$ cat src/rtl/mac_seq_ctrl.sv
// mac_seq_ctrl: dot-product sequencer for one multiply-only MAC block.
// Latches a (mode, length) command, streams operand beats into the registered
// MAC inputs, accumulates each product and returns the sum on a valid/ready port.
// Optional feature: define MAC_ACC_SAT_EN for a saturating accumulator with a
// sticky res_sat flag; otherwise the accumulator wraps and res_sat is tied 0.
`timescale 1ns/1ps

`ifndef MAC_MIN_WIDTH
`define MAC_MIN_WIDTH 8
`endif
`ifndef MAC_INT_WIDTH
`define MAC_INT_WIDTH 40
`endif
`ifndef MAC_CONF_WIDTH
`define MAC_CONF_WIDTH 2
`endif
`ifndef MAC_SINGLE
`define MAC_SINGLE 2'b00
`endif
`ifndef MAC_DUAL
`define MAC_DUAL 2'b01
`endif
`ifndef MAC_QUAD
`define MAC_QUAD 2'b10
`endif

// One A lane register: loads the routed lane on a beat, or 0 if the mode leaves it unused.
module mac_seq_lane #(
  parameter int W = 8
) (
  input  logic         clk,
  input  logic         rst,
  input  logic         ld,
  input  logic         use_lane,
  input  logic [W-1:0] src,
  output logic [W-1:0] q
);
  // Lane register, held between beats.
  always_ff @(posedge clk or negedge rst) begin
    if (!rst)    q <= '0;
    else if (ld) q <= use_lane ? src : '0;
  end
endmodule

module mac_seq_ctrl #(
  parameter int MIN_W = `MAC_MIN_WIDTH,
  parameter int INT_W = `MAC_INT_WIDTH,
  parameter int ACC_W = 48,
  parameter int LEN_W = 8
) (
  input  logic                       clk,
  input  logic                       rst,
  input  logic                       cmd_valid,
  output logic                       cmd_ready,
  input  logic [1:0]                 cmd_mode,
  input  logic [LEN_W-1:0]           cmd_len,
  input  logic                       op_valid,
  output logic                       op_ready,
  input  logic [4*MIN_W-1:0]         op_a,
  input  logic [MIN_W-1:0]           op_b,
  output logic [`MAC_CONF_WIDTH-1:0] mac_cfg,
  output logic [MIN_W-1:0]           mac_a0,
  output logic [MIN_W-1:0]           mac_a1,
  output logic [MIN_W-1:0]           mac_a2,
  output logic [MIN_W-1:0]           mac_a3,
  output logic [MIN_W-1:0]           mac_b1,
  input  logic [INT_W-1:0]           mac_c,
  output logic                       res_valid,
  input  logic                       res_ready,
  output logic [ACC_W-1:0]           res_data,
  output logic                       res_err,
  output logic                       res_sat,
  output logic                       busy
);
  localparam logic [1:0] M_SINGLE = 2'd0;
  localparam logic [1:0] M_DUAL   = 2'd1;
  localparam logic [1:0] M_QUAD   = 2'd2;
  localparam logic [1:0] M_RSVD   = 2'd3;

  typedef enum logic [1:0] {S_IDLE, S_RUN, S_DRAIN, S_DONE} state_t;

  typedef struct packed {
    logic [1:0]       mode;
    logic [LEN_W-1:0] len;
  } cmd_t;

  state_t                  state_q, state_d;
  cmd_t                    cmd_q;
  logic [LEN_W-1:0]        count_q;
  logic [LEN_W-1:0]        count_inc;
  logic                    pipe_v;
  logic [ACC_W-1:0]        acc_q;
  logic [ACC_W-1:0]        acc_next;
  logic                    cmd_fire, op_fire, last_beat;
  logic [3:0]              lane_use;
  logic [3:0][MIN_W-1:0]   lane_src;
  logic [3:0][MIN_W-1:0]   lane_q;

  assign cmd_fire  = cmd_valid & cmd_ready;
  assign op_fire   = op_valid & op_ready;
  assign count_inc = count_q + LEN_W'(1);
  assign last_beat = op_fire && (count_inc == cmd_q.len);

  // State register.
  always_ff @(posedge clk or negedge rst) begin
    if (!rst) state_q <= S_IDLE;
    else      state_q <= state_d;
  end

  // Next state and handshake outputs.
  always_comb begin
    state_d   = state_q;
    cmd_ready = 1'b0;
    op_ready  = 1'b0;
    res_valid = 1'b0;
    busy      = 1'b1;
    case (state_q)
      S_IDLE: begin
        cmd_ready = 1'b1;
        busy      = 1'b0;
        if (cmd_fire)
          state_d = (cmd_len == '0 || cmd_mode == M_RSVD) ? S_DONE : S_RUN;
      end
      S_RUN: begin
        op_ready = (count_q < cmd_q.len);
        if (last_beat) state_d = S_DRAIN;
      end
      S_DRAIN: state_d = S_DONE;
      S_DONE: begin
        res_valid = 1'b1;
        if (res_ready) state_d = S_IDLE;
      end
      default: state_d = S_IDLE;
    endcase
  end

  // Command latch, beat counter and product-valid flag.
  always_ff @(posedge clk or negedge rst) begin
    if (!rst) begin
      cmd_q   <= '0;
      count_q <= '0;
      pipe_v  <= 1'b0;
    end else begin
      pipe_v <= op_fire;
      if (cmd_fire) begin
        cmd_q   <= '{mode: cmd_mode, len: cmd_len};
        count_q <= '0;
      end else if (op_fire) begin
        count_q <= count_inc;
      end
    end
  end

  // MAC mode register: set per command, left alone by reserved commands.
  always_ff @(posedge clk or negedge rst) begin
    if (!rst) mac_cfg <= '0;
    else if (cmd_fire) begin
      case (cmd_mode)
        M_SINGLE: mac_cfg <= `MAC_SINGLE;
        M_DUAL:   mac_cfg <= `MAC_DUAL;
        M_QUAD:   mac_cfg <= `MAC_QUAD;
        default:  mac_cfg <= mac_cfg;
      endcase
    end
  end

  // B operand register.
  always_ff @(posedge clk or negedge rst) begin
    if (!rst)         mac_b1 <= '0;
    else if (op_fire) mac_b1 <= op_b;
  end

  // Lane routing: SINGLE feeds lane 0 into A1; unused lanes are zeroed.
  always_comb begin
    for (int i = 0; i < 4; i++) lane_src[i] = op_a[i*MIN_W +: MIN_W];
    lane_use = 4'b0000;
    case (cmd_q.mode)
      M_SINGLE: begin
        lane_use    = 4'b0010;
        lane_src[1] = op_a[0 +: MIN_W];
      end
      M_DUAL:  lane_use = 4'b0011;
      M_QUAD:  lane_use = 4'b1111;
      default: lane_use = 4'b0000;
    endcase
  end

  for (genvar i = 0; i < 4; i++) begin : g_lane
    mac_seq_lane #(.W(MIN_W)) u_lane (
      .clk      (clk),
      .rst      (rst),
      .ld       (op_fire),
      .use_lane (lane_use[i]),
      .src      (lane_src[i]),
      .q        (lane_q[i])
    );
  end

  assign mac_a0 = lane_q[0];
  assign mac_a1 = lane_q[1];
  assign mac_a2 = lane_q[2];
  assign mac_a3 = lane_q[3];

`ifdef MAC_ACC_SAT_EN
  // Wide enough to hold either operand plus a carry.
  localparam int SUM_W = ((ACC_W > INT_W) ? ACC_W : INT_W) + 1;
  logic [SUM_W-1:0] sum;
  logic             ovf;
  logic             sat_q;

  // Clamp to all-ones whenever the add leaves the accumulator range.
  always_comb begin
    sum      = SUM_W'(acc_q) + SUM_W'(mac_c);
    ovf      = |sum[SUM_W-1:ACC_W];
    acc_next = ovf ? {ACC_W{1'b1}} : sum[ACC_W-1:0];
  end

  // Sticky saturation flag, cleared when a new command is taken.
  always_ff @(posedge clk or negedge rst) begin
    if (!rst)                sat_q <= 1'b0;
    else if (cmd_fire)       sat_q <= 1'b0;
    else if (pipe_v && ovf)  sat_q <= 1'b1;
  end

  assign res_sat = (state_q == S_DONE) & sat_q;
`else
  // Plain modulo-2^ACC_W accumulate.
  always_comb acc_next = acc_q + ACC_W'(mac_c);

  assign res_sat = 1'b0;
`endif

  // Accumulator: cleared per command, adds the product one cycle after each beat.
  always_ff @(posedge clk or negedge rst) begin
    if (!rst)          acc_q <= '0;
    else if (cmd_fire) acc_q <= '0;
    else if (pipe_v)   acc_q <= acc_next;
  end

  assign res_err  = (state_q == S_DONE) && (cmd_q.mode == M_RSVD);
  assign res_data = (state_q == S_DONE && cmd_q.mode != M_RSVD) ? acc_q : '0;

endmodule

$ cat config.mk
export PLATFORM = ihp-sg13g2
export DESIGN_NAME = mac_seq_ctrl
export DESIGN_NICKNAME = d
export VERILOG_FILES = /design/src/rtl/mac_seq_ctrl.sv
export SDC_FILE = /design/constraint.sdc
export NUM_CORES = 1
export LEC_CHECK = 0
export ABC_AREA = 0
export BUFFER_PORTS_ARGS = -buffer_cell sg13g2_buf_2
export CELL_PAD_IN_SITES_DETAIL_PLACEMENT = 0
export CELL_PAD_IN_SITES_GLOBAL_PLACEMENT = 1
export CORE_ASPECT_RATIO = 0.6
export CORE_MARGIN = 25
export CORE_UTILIZATION = 45
export DETAILED_ROUTE_END_ITERATION = 12
export GPL_TIMING_DRIVEN = 0
export PLACE_DENSITY_LB_ADDON = 0.1
export SETUP_SLACK_MARGIN = 0.15
export SYNTH_ARGS = -nofsm -noshare
export SYNTH_HDL_FRONTEND = slang
export SYNTH_HIERARCHICAL = 1
export SYNTH_SLANG_ARGS = --single-unit
$ cat constraint.sdc
create_clock -name clk -period 3.5 [get_ports clk]
set_input_delay 0.7 -clock clk [delete_from_list [all_inputs] [get_ports clk]]
set_output_delay 0.7 -clock clk [all_outputs]
set_load 0.05 [all_outputs]
==> impl_metrics.env, run 1 <==
export IMPL_status="finished, violations left"
export IMPL_violations="fanout limit"
export IMPL_min_to="g_lane[3].u_lane/q[3]"
export IMPL_setup_viol=0
export IMPL_dr_pass1_iters=4
export IMPL_dr_total_vias=6896
export IMPL_wl_per_cell_um=28.1
export IMPL_start_kind="flop"
export IMPL_p_int_w=0.00455
export IMPL_cts_setup_buffers=0
export IMPL_antenna_left=0
export IMPL_cts_made_buffers=17
export IMPL_fp_row_count=35
export IMPL_synth_seq_area_share=0.400
export IMPL_p_leak_nw=918
export IMPL_clk_latency_ns=0.30
export IMPL_hold_path_class="reg -> reg"
export IMPL_coreArea_mm2=0.0296
export IMPL_fanout_violations=1
export IMPL_routed_wl_um=33700
export IMPL_yosysWarnings=7
export IMPL_maxCapViolCount=0
export IMPL_crit_path_end_kind="primary output"
export IMPL_antennaDiodeCount=0
export IMPL_critPathRequiredTime_ns=2.80
export IMPL_die_w_um=274
export IMPL_fin_crit_ns=2.81
export IMPL_worstMarginPinSlew_ns=0.395
export IMPL_synth_commonest_cells="111 x dfrbpq_1, 102 x nor2_1, 89 x o21ai_1"
export IMPL_clkSlewWorstSetupHoldPaths_ns=0.03
export IMPL_switchingPower_w=0.00268
export IMPL_stdcell_count=1196
export IMPL_reg2reg_depth=18
export IMPL_grt_ovfl_total=0
export IMPL_die_h_um=185
export IMPL_syn_nets=1051
export IMPL_finalSetupTns_ns=0
export IMPL_taps=0
export IMPL_period_share=0.804
export IMPL_grt_max_degree=17
export IMPL_fmax_mhz=355
export IMPL_syn_area_mm2=0.0136
export IMPL_drc=0
export IMPL_clock_skew_ns=0.00783
export IMPL_ys_flop_type="dfrbpq_1"
export IMPL_rrSetupSlack_ns=0.74
export IMPL_htreeDepth=4
export IMPL_power_density_mw_per_mm2=444
export IMPL_clkSinkCount=111
export IMPL_cp_arrival_ns=2.11
export IMPL_initial_core_util=0.460
export IMPL_swShare=0.370
export IMPL_grt_total_usage=0.0856
export IMPL_synth_cell_type_count=33
export IMPL_cts_resized=0
export IMPL_rsz0062_at_grt="no"
export IMPL_r2r_end="g_lane[0].u_lane/q[5]"
export IMPL_hold_path_cell_count=2
export IMPL_pwr_share_clk=0.146
export IMPL_yosysMostFrequentCell="dfrbpq_1"
export IMPL_hold_viol=0
export IMPL_antenna_found_initial=0
export IMPL_final_nets=1292
export IMPL_dpl_hpwl_um=27700
export IMPL_hold_start="g_lane[3].u_lane/q[3]"
export IMPL_combPwrFrac=0.470
export IMPL_cts_root_buf="buf_8"
export IMPL_synth_avg_cell_area_um2=14.2
export IMPL_ys_top_cells_by_area="dfrbpq_1 40%, o21ai_1 5.9%, xor2_1 5.7%"
export IMPL_seqPwrFrac=0.384
export IMPL_synth_top_area_frac=0.400
export IMPL_crit_reg2reg_launch="count_q[0]"
export IMPL_cts_tree="done"
export IMPL_maxSlewHeadroom=0.842
export IMPL_dp_cells=1178
export IMPL_synth_top_area_cell="dfrbpq_1"
export IMPL_drive_above_1_share=0.176
export IMPL_grt_pass1_vias=7317
export IMPL_synth_cells=956
export IMPL_viasPerCell=5.77
export IMPL_nFillCells=1733
export IMPL_peakVddDrop_v=0.00737
export IMPL_dieArea_mm2=0.0507
export IMPL_holdBufCountCts=0
export IMPL_drt_iter0_markers=248
export IMPL_numPortBuffers=172
export IMPL_drv_slew=0
export IMPL_synth_seq_cells=111
export IMPL_cts_buffer_depth=2
export IMPL_grt_pass1_wl_um=50200
export IMPL_area_growth_pct=19.7
export IMPL_ios=191
export IMPL_crit_fanout=8
export IMPL_criticalPathCategory="reg -> out"
export IMPL_gp_congestion=0.502
-- cell usage in the layout, fill, tap and decap left out, drive strengths merged, types with 7 or more instances in the layout --
cell type,count
buf,318
dfrbpq,111
nor2,102
o21ai,89
and2,79
nand2,72
inv,59
nand3,56
xor2,53
a21oi,45
xnor2,39
mux2,31
nor3,21
or2,18
nand2b,16
a21o,14
nand4,12
a221oi,11
nor2b,10
or3,10
a22oi,7
-- layout make-up --
type,count,area [um2],share of cell area
plain buffers,79,671,0.0412
clock buffers,17,749,0.0460
multi-input cells,707,7170,0.440
clock inverters,1,5.44,0.000334
flip-flops and latches,111,5440,0.334
tie cells,1,7.26,0.000446
repair buffers,222,1920,0.118
inverters,58,316,0.0194
-- registers in the layout (all words and copies together), names as in the netlist --
| name | cells |
|---|---|
| mac_cfg | 2 |
| cmd_q | 10 |
| g_lane.u_lane/q | 32 |
| state_q | 2 |
| mac_b1 | 8 |
| acc_q | 48 |
| count_q | 8 |
| pipe_v | 1 |
-- logic make-up (layout without fill, tap and decap cells) --
group / after synthesis / after routing / share of synthesized area
compound gates: 166 / 166 / 0.121
xor+xnor: 92 / 92 / 0.0982
buf+inv: 137 / 377 / 0.0726
flops: 111 / 111 / 0.400
mux: 31 / 31 / 0.0414
other cells: 1 / 1 / 0.000534
simple gates: 418 / 418 / 0.267
-- through the flow --
step | power, W | setup WS [ns] | util | instance area (um2) | hold slack, ns
global route | 0.00768 | 0.422 | 0.550 | 16300 | 0.301
CTS | 0.00727 | 0.603 | 0.550 | 16300 | 0.289
detailed placement | 0.00619 | 0.522 | 0.525 | 15500 | 0.282
floorplan | 0.00525 | 0.994 | - | 13600 | 0.277
finish | 0.00723 | 0.687 | 0.550 | 16300 | 0.287
global placement | 0.00608 | 0.531 | 0.512 | 15200 | 0.279
-- power groups by stage --
| stage | Clock (W) | Sequential, W | Combinational, W |
|---|---|---|---|
| floorplan | 0 | 0.00309 | 0.00216 |
| global placement | 0 | 0.00279 | 0.00329 |
| detailed placement | 0 | 0.00279 | 0.00340 |
| CTS | 0.00108 | 0.00278 | 0.00342 |
| global route | 0.00111 | 0.00282 | 0.00375 |
| finish | 0.00106 | 0.00278 | 0.00340 |
-- routing by layer --
layer,wire length (um),vias to the layer above,GRT usage
Metal5,0,-,0
Metal2,17300,3131,0.195
Metal1,-,3713,-
Metal4,249,0,0
Metal3,16100,52,0.152
-- worst max-delay path by stage --
stage	endpoint	cells past startpoint	slack, ns	start
final	res_data[30]	10	0.69	cmd_q[8]
after global routing	res_data[30]	10	0.42	cmd_q[8]
after CTS	res_data[30]	10	0.60	cmd_q[8]
after detailed placement	acc_q[44]	14	0.52	mac_c[0]
after global placement	acc_q[47]	15	0.53	mac_c[0]
after floorplan	g_lane[2].u_lane/q[4]	14	0.99	count_q[1]
-- critical path: stages (launching register included) --
cell and delay (ns):
dfrbpq_1 0.22, nand2_1 0.12, buf_1 0.21, and2_1 0.13
buf_1 0.09, buf_1 0.12, buf_1 0.23, buf_1 0.17
buf_1 0.21, and2_1 0.16, buf_2 0.16
Power figures use the tool's default switching activity.
==> inputs of run 2 (changes only) <==
CORE_UTILIZATION = 43   (was 45)
clock period = 2.9 ns   (was 3.5 ns; I/O delays follow)
==> run 2 against run 1 <==
Compared with the run above:
- the run still ends with fanout limit unresolved
- worst setup slack got worse by 0.35 ns
- largest power group unchanged
- clock skew increased by 0.00061 ns
- clock power grew 21%
==> impl_metrics.env, run 2 (synthesis results as in run 1) <==
export IMPL_antenna_found_initial=0
export IMPL_p_int_w=0.00551
export IMPL_peakVddDrop_v=0.00753
export IMPL_crit_fanout=6
export IMPL_total_power_w=0.00875
export IMPL_hold_path_class="reg -> reg"
export IMPL_final_nets=1300
export IMPL_gp_congestion=0.534
export IMPL_hold_path_cell_count=2
export IMPL_maxCapViolCount=0
export IMPL_worstMarginPinSlew_ns=0.365
export IMPL_criticalPathCategory="in -> reg"
export IMPL_largest_reg_flops=48
export IMPL_coreArea_mm2=0.0312
export IMPL_period_share=0.885
export IMPL_antenna_left=0
export IMPL_grt_max_degree=17
export IMPL_die_h_um=188
export IMPL_startpoint="mac_c[0]"
export IMPL_fanout_violations=1
export IMPL_start_kind="input pin"
export IMPL_clkSlewWorstSetupHoldPaths_ns=0.03
export IMPL_taps=0
export IMPL_seqPwrFrac=0.383
export IMPL_numPortBuffers=172
export IMPL_clk_latency_ns=0.30
export IMPL_setup_viol=0
export IMPL_die_w_um=280
export IMPL_wl_per_cell_um=28.0
export IMPL_grt_total_usage=0.0836
export IMPL_grt_pass1_vias=7372
export IMPL_crit_path_end_kind="flop"
export IMPL_hold_viol=0
export IMPL_clkSinkCount=111
export IMPL_top_regs="acc_q: 48 flops, g_lane.u_lane/q: 32 flops, cmd_q: 10 flops"
export IMPL_crit_reg2reg_launch="count_q[0]"
export IMPL_dieArea_mm2=0.0525
export IMPL_combPwrFrac=0.471
export IMPL_swShare=0.370
export IMPL_grt_pass1_wl_um=50700
export IMPL_cts_tree="done"
export IMPL_antennaDiodeCount=0
export IMPL_final_common_cell="buf_2"
export IMPL_drt_iter0_markers=249
export IMPL_r2r_end="g_lane[0].u_lane/q[5]"
export IMPL_cts_made_buffers=17
export IMPL_pwr_share_clk=0.146
export IMPL_cts_buffer_depth=2
export IMPL_dpl_hpwl_um=27900
export IMPL_hold_start="g_lane[1].u_lane/q[1]"
export IMPL_min_to="g_lane[1].u_lane/q[1]"
export IMPL_cp_arrival_ns=2.73
export IMPL_fmax_mhz=390
export IMPL_ios=191
export IMPL_finalSetupTns_ns=0
export IMPL_maxSlewHeadroom=0.854
export IMPL_routed_wl_um=33700
export IMPL_reg2reg_depth=19
export IMPL_htreeDepth=4
export IMPL_drc=0
export IMPL_clock_skew_ns=0.00843
export IMPL_initial_core_util=0.437
export IMPL_switchingPower_w=0.00323
export IMPL_grt_ovfl_total=0
export IMPL_violations="fanout limit"
export IMPL_critPathRequiredTime_ns=3.07
export IMPL_fp_row_count=36
export IMPL_dr_total_vias=6851
export IMPL_viasPerCell=5.69
export IMPL_drive_above_1_share=0.183
export IMPL_power_density_mw_per_mm2=535
export IMPL_drv_slew=0
export IMPL_rsz0062_at_grt="no"
export IMPL_area_growth_pct=20.3
export IMPL_fin_crit_ns=2.57
export IMPL_rrSetupSlack_ns=0.37
export IMPL_dr_pass1_iters=6
export IMPL_status="finished, violations left"
export IMPL_p_leak_nw=1010
export IMPL_cts_root_buf="buf_8"
export IMPL_layout_common_cells="189 x buf_2, 114 x buf_1, 111 x dfrbpq_1"
export IMPL_top_register="acc_q"
[run 2: final cells by class]
type | count | area, um2
Multi-Input combinational cell | 707 | 7190
Timing Repair Buffer | 230 | 1990
Clock buffer | 17 | 749
Buffer | 79 | 671
Tie cell | 1 | 7.26
Clock inverter | 1 | 5.44
Inverter | 58 | 316
Sequential cell | 111 | 5440
Fill cell | 1852 | 14800
[run 2: how the worst max path moves through the flow]
stage,cells after the start,to
global placement,15,acc_q[47]
floorplan,14,g_lane[2].u_lane/q[4]
detailed placement,15,acc_q[47]
CTS,19,g_lane[1].u_lane/q[5]
global route,15,acc_q[47]
finish,15,acc_q[47]
[run 2: routing by layer]
layer | GRT usage | routed length, um | vias to the layer above
Metal3 | 0.151 | 16200 | 48
Metal5 | 0 | 0 | -
Metal1 | - | - | 3727
Metal2 | 0.184 | 17100 | 3076
Metal4 | 0.00186 | 426 | 0
[run 2: through the flow]
step | area [um2] | hold WS, ns | std cells | setup slack, ns | util
after floorplan | 13600 | 0.277 | 956 | 0.394 | -
after global placement | 15200 | 0.279 | 1128 | 0.00792 | 0.487
after detailed placement | 15500 | 0.281 | 1180 | 0.0217 | 0.499
after CTS | 16300 | 0.292 | 1198 | 0.192 | 0.523
after global routing | 16400 | 0.302 | 1204 | 0.148 | 0.525
final | 16400 | 0.287 | 1204 | 0.335 | 0.525
[run 2: worst max-delay path: stages]
cell and delay (ns):
buf_2 0.08, a21oi_2 0.06, o21ai_1 0.19, a221oi_1 0.16, or4_1 0.30, a21oi_2 0.12, o21ai_1 0.15, a221oi_1 0.19
buf_2 0.16, o21ai_1 0.12, o21ai_1 0.13, nand3_1 0.13, buf_1 0.14, or3_1 0.16, a21oi_1 0.07
[run 2: timing repair]
item | 4_1_cts | 5_1_grt
setup endpoints to repair | 14 | 37
resized for setup | 3 | 5
setup buffers | 0 | 6
pin swaps | 0 | 3
hold buffers | 0 | 0
[run 2: power groups by stage]
stage          logic [W]  clock network (W)  registers (W)
3_5_place_dp     0.00411                  0        0.00337
5_1_grt          0.00456            0.00135        0.00341
4_1_cts          0.00414            0.00130        0.00335
3_3_place_gp     0.00398                  0        0.00336
6_report         0.00412            0.00128        0.00335
2_1_floorplan    0.00260                  0        0.00373
==> inputs of run 3 (changes only) <==
REMOVE_ABC_BUFFERS = 1   (was default)
SKIP_CTS_REPAIR_TIMING = 1   (was default)
==> run 3 against run 2 <==
Compared with the run above:
- the run still ends with fanout limit unresolved
- worst setup slack better by 0.015 ns
- final cell count is 4.4% lower
- power is 2.3% lower
- routed wire length is 2.7% lower
- via count is 1.5% lower
- critical path depth is 1 lower
- sequential power is 5% higher
==> impl_metrics.env, run 3 (synthesis results as in run 1) <==
export IMPL_grt_max_degree=17
export IMPL_worstMarginPinSlew_ns=0.532
export IMPL_grt_metal4_usage=0
export IMPL_grt_pass1_vias=7158
export IMPL_clk_latency_ns=0.30
export IMPL_hold_viol=0
export IMPL_seq_area_mm2=0.00544
export IMPL_min_to="g_lane[0].u_lane/q[3]"
export IMPL_maxSlewHeadroom=0.788
export IMPL_die_w_um=280
export IMPL_start_kind="input pin"
export IMPL_peakVddDrop_v=0.00682
export IMPL_grt_total_usage=0.0814
export IMPL_final_nets=1247
export IMPL_fmax_mhz=392
export IMPL_top_register="acc_q"
export IMPL_drv_slew=0
export IMPL_hold_path_class="reg -> reg"
export IMPL_cts_made_buffers=17
export IMPL_seqPwrFrac=0.413
export IMPL_hold_worst_slack_ns=0.287
export IMPL_grt_ovfl_total=0
export IMPL_antennaDiodeCount=0
export IMPL_gr_max_usage_layer="Metal2"
export IMPL_crit_fanout=5
export IMPL_taps=0
export IMPL_gp_congestion=0.546
export IMPL_largest_reg_flops=48
export IMPL_drc=0
export IMPL_layout_common_cells="197 x buf_2, 111 x dfrbpq_1, 102 x nor2_1"
export IMPL_wl_per_cell_um=28.5
export IMPL_coreArea_mm2=0.0312
export IMPL_dr_total_vias=6751
export IMPL_setup_viol=0
export IMPL_crit_reg2reg_launch="count_q[0]"
export IMPL_critPathRequiredTime_ns=3.07
export IMPL_clkSlewWorstSetupHoldPaths_ns=0.03
export IMPL_htreeDepth=4
export IMPL_ios=191
export IMPL_drt_iter0_markers=340
export IMPL_switchingPower_w=0.00318
export IMPL_hold_path_cell_count=2
export IMPL_multiInputGateArea_mm2=0.00717
export IMPL_grt_pass1_wl_um=49700
export IMPL_dpl_hpwl_um=26600
export IMPL_reg2reg_depth=17
export IMPL_cts_buffer_depth=2
export IMPL_die_h_um=188
export IMPL_stdcell_area_mm2=0.0159
export IMPL_pwr_share_clk=0.151
export IMPL_status="finished, violations left"
export IMPL_swShare=0.372
export IMPL_clkSinkCount=111
export IMPL_grtUsagemetal3=0.141
export IMPL_period_share=0.879
export IMPL_maxCapViolCount=0
export IMPL_p_int_w=0.00537
export IMPL_dpl_worst_slack_ns=-0.187
export IMPL_post_route_util=0.510
export IMPL_dieArea_mm2=0.0525
export IMPL_crit_path_end_kind="flop"
export IMPL_routed_wl_um=32800
export IMPL_area_growth_pct=16.9
export IMPL_cp_arrival_ns=2.72
export IMPL_power_density_mw_per_mm2=538
export IMPL_criticalPathCategory="in -> reg"
export IMPL_combPwrFrac=0.436
export IMPL_cts_root_buf="buf_8"
export IMPL_rrSetupSlack_ns=0.44
export IMPL_p_leak_nw=1030
export IMPL_fp_row_count=36
export IMPL_antenna_left=0
export IMPL_final_common_cell="buf_2"
export IMPL_r2r_end="g_lane[0].u_lane/q[3]"
export IMPL_fanout_violations=1
export IMPL_viasPerCell=5.87
export IMPL_drive_above_1_share=0.191
export IMPL_clock_skew_ns=0.0108
export IMPL_placed_area_mm2=0.0151
export IMPL_rsz0062_at_grt="no"
export IMPL_fin_crit_ns=2.55
export IMPL_dr_pass1_iters=4
export IMPL_cts_tree="done"
export IMPL_initial_core_util=0.437
export IMPL_gr_usage_metal2=0.188
export IMPL_hold_start="g_lane[0].u_lane/q[3]"
export IMPL_top_regs="acc_q: 48 flops, g_lane.u_lane/q: 32 flops, cmd_q: 10 flops"
export IMPL_nFillCells=1891
export IMPL_violations="fanout limit"
export IMPL_numPortBuffers=189
export IMPL_fin_ws_ns=0.350
export IMPL_antenna_found_initial=0
[run 3: cell count changes in the layout (fill, tap and decap cells not counted), moves of 2 or more]
cell and delta:
buf_1 -55, buf_2 +8, buf_8 -4, buf_4 -2
[run 3: worst max-delay path: stages]
cell and delay (ns):
buf_2 0.07, a21oi_2 0.06, o21ai_1 0.17, a221oi_1 0.18
or4_1 0.30, a21oi_2 0.10, o21ai_1 0.17, a221oi_1 0.17
buf_2 0.14, o21ai_1 0.12, o21ai_1 0.14, nand3_1 0.26
or3_1 0.20, a21oi_1 0.07
[run 3: cell type report]
| type | instances | area share |
|---|---|---|
| repair buffers | 256 | 0.139 |
| tie cells | 1 | 0.000456 |
| multi-input cells | 707 | 0.451 |
| clock buffers | 17 | 0.0471 |
| flip-flops and latches | 111 | 0.342 |
| inverters | 58 | 0.0199 |
| clock inverters | 1 | 0.000342 |
[run 3: metrics by stage]
stage	total power, W	cells	TNS, ns
global route	0.00909	1151	0
CTS	0.00859	1147	0
detailed placement	0.00728	1129	-0.843
global placement	0.00716	1066	-47.26
floorplan	0.00614	877	-4.92
finish	0.00855	1151	0
[run 3: worst max-delay path by stage]
stage	start	endpoint	slack [ns]	cells past startpoint
finish	mac_c[0]	acc_q[47]	0.35	14
global route	mac_c[0]	acc_q[44]	0.16	14
floorplan	count_q[1]	count_q[6]	-0.21	12
global placement	cmd_valid	count_q[6]	-1.04	6
detailed placement	mac_c[0]	acc_q[47]	-0.19	13
CTS	mac_c[0]	acc_q[47]	0.14	13
[run 3: per-layer routing]
| layer | wire [um] | part of all wire | vias up |
|---|---|---|---|
| Metal3 | 15600 | 0.47 | 80 |
| Metal4 | 683 | 0.021 | 0 |
| Metal2 | 16600 | 0.50 | 3050 |
| Metal1 | - | - | 3621 |
| Metal5 | 0 | 0 | - |
[run 3: power groups by stage]
stage / Sequential [W] / Combinational, W / Clock (W)
final: 0.00353 / 0.00373 / 0.00129
after global placement: 0.00363 / 0.00354 / 0
after CTS: 0.00354 / 0.00374 / 0.00131
after floorplan: 0.00390 / 0.00224 / 0
after detailed placement: 0.00355 / 0.00373 / 0
after global routing: 0.00361 / 0.00411 / 0.00137
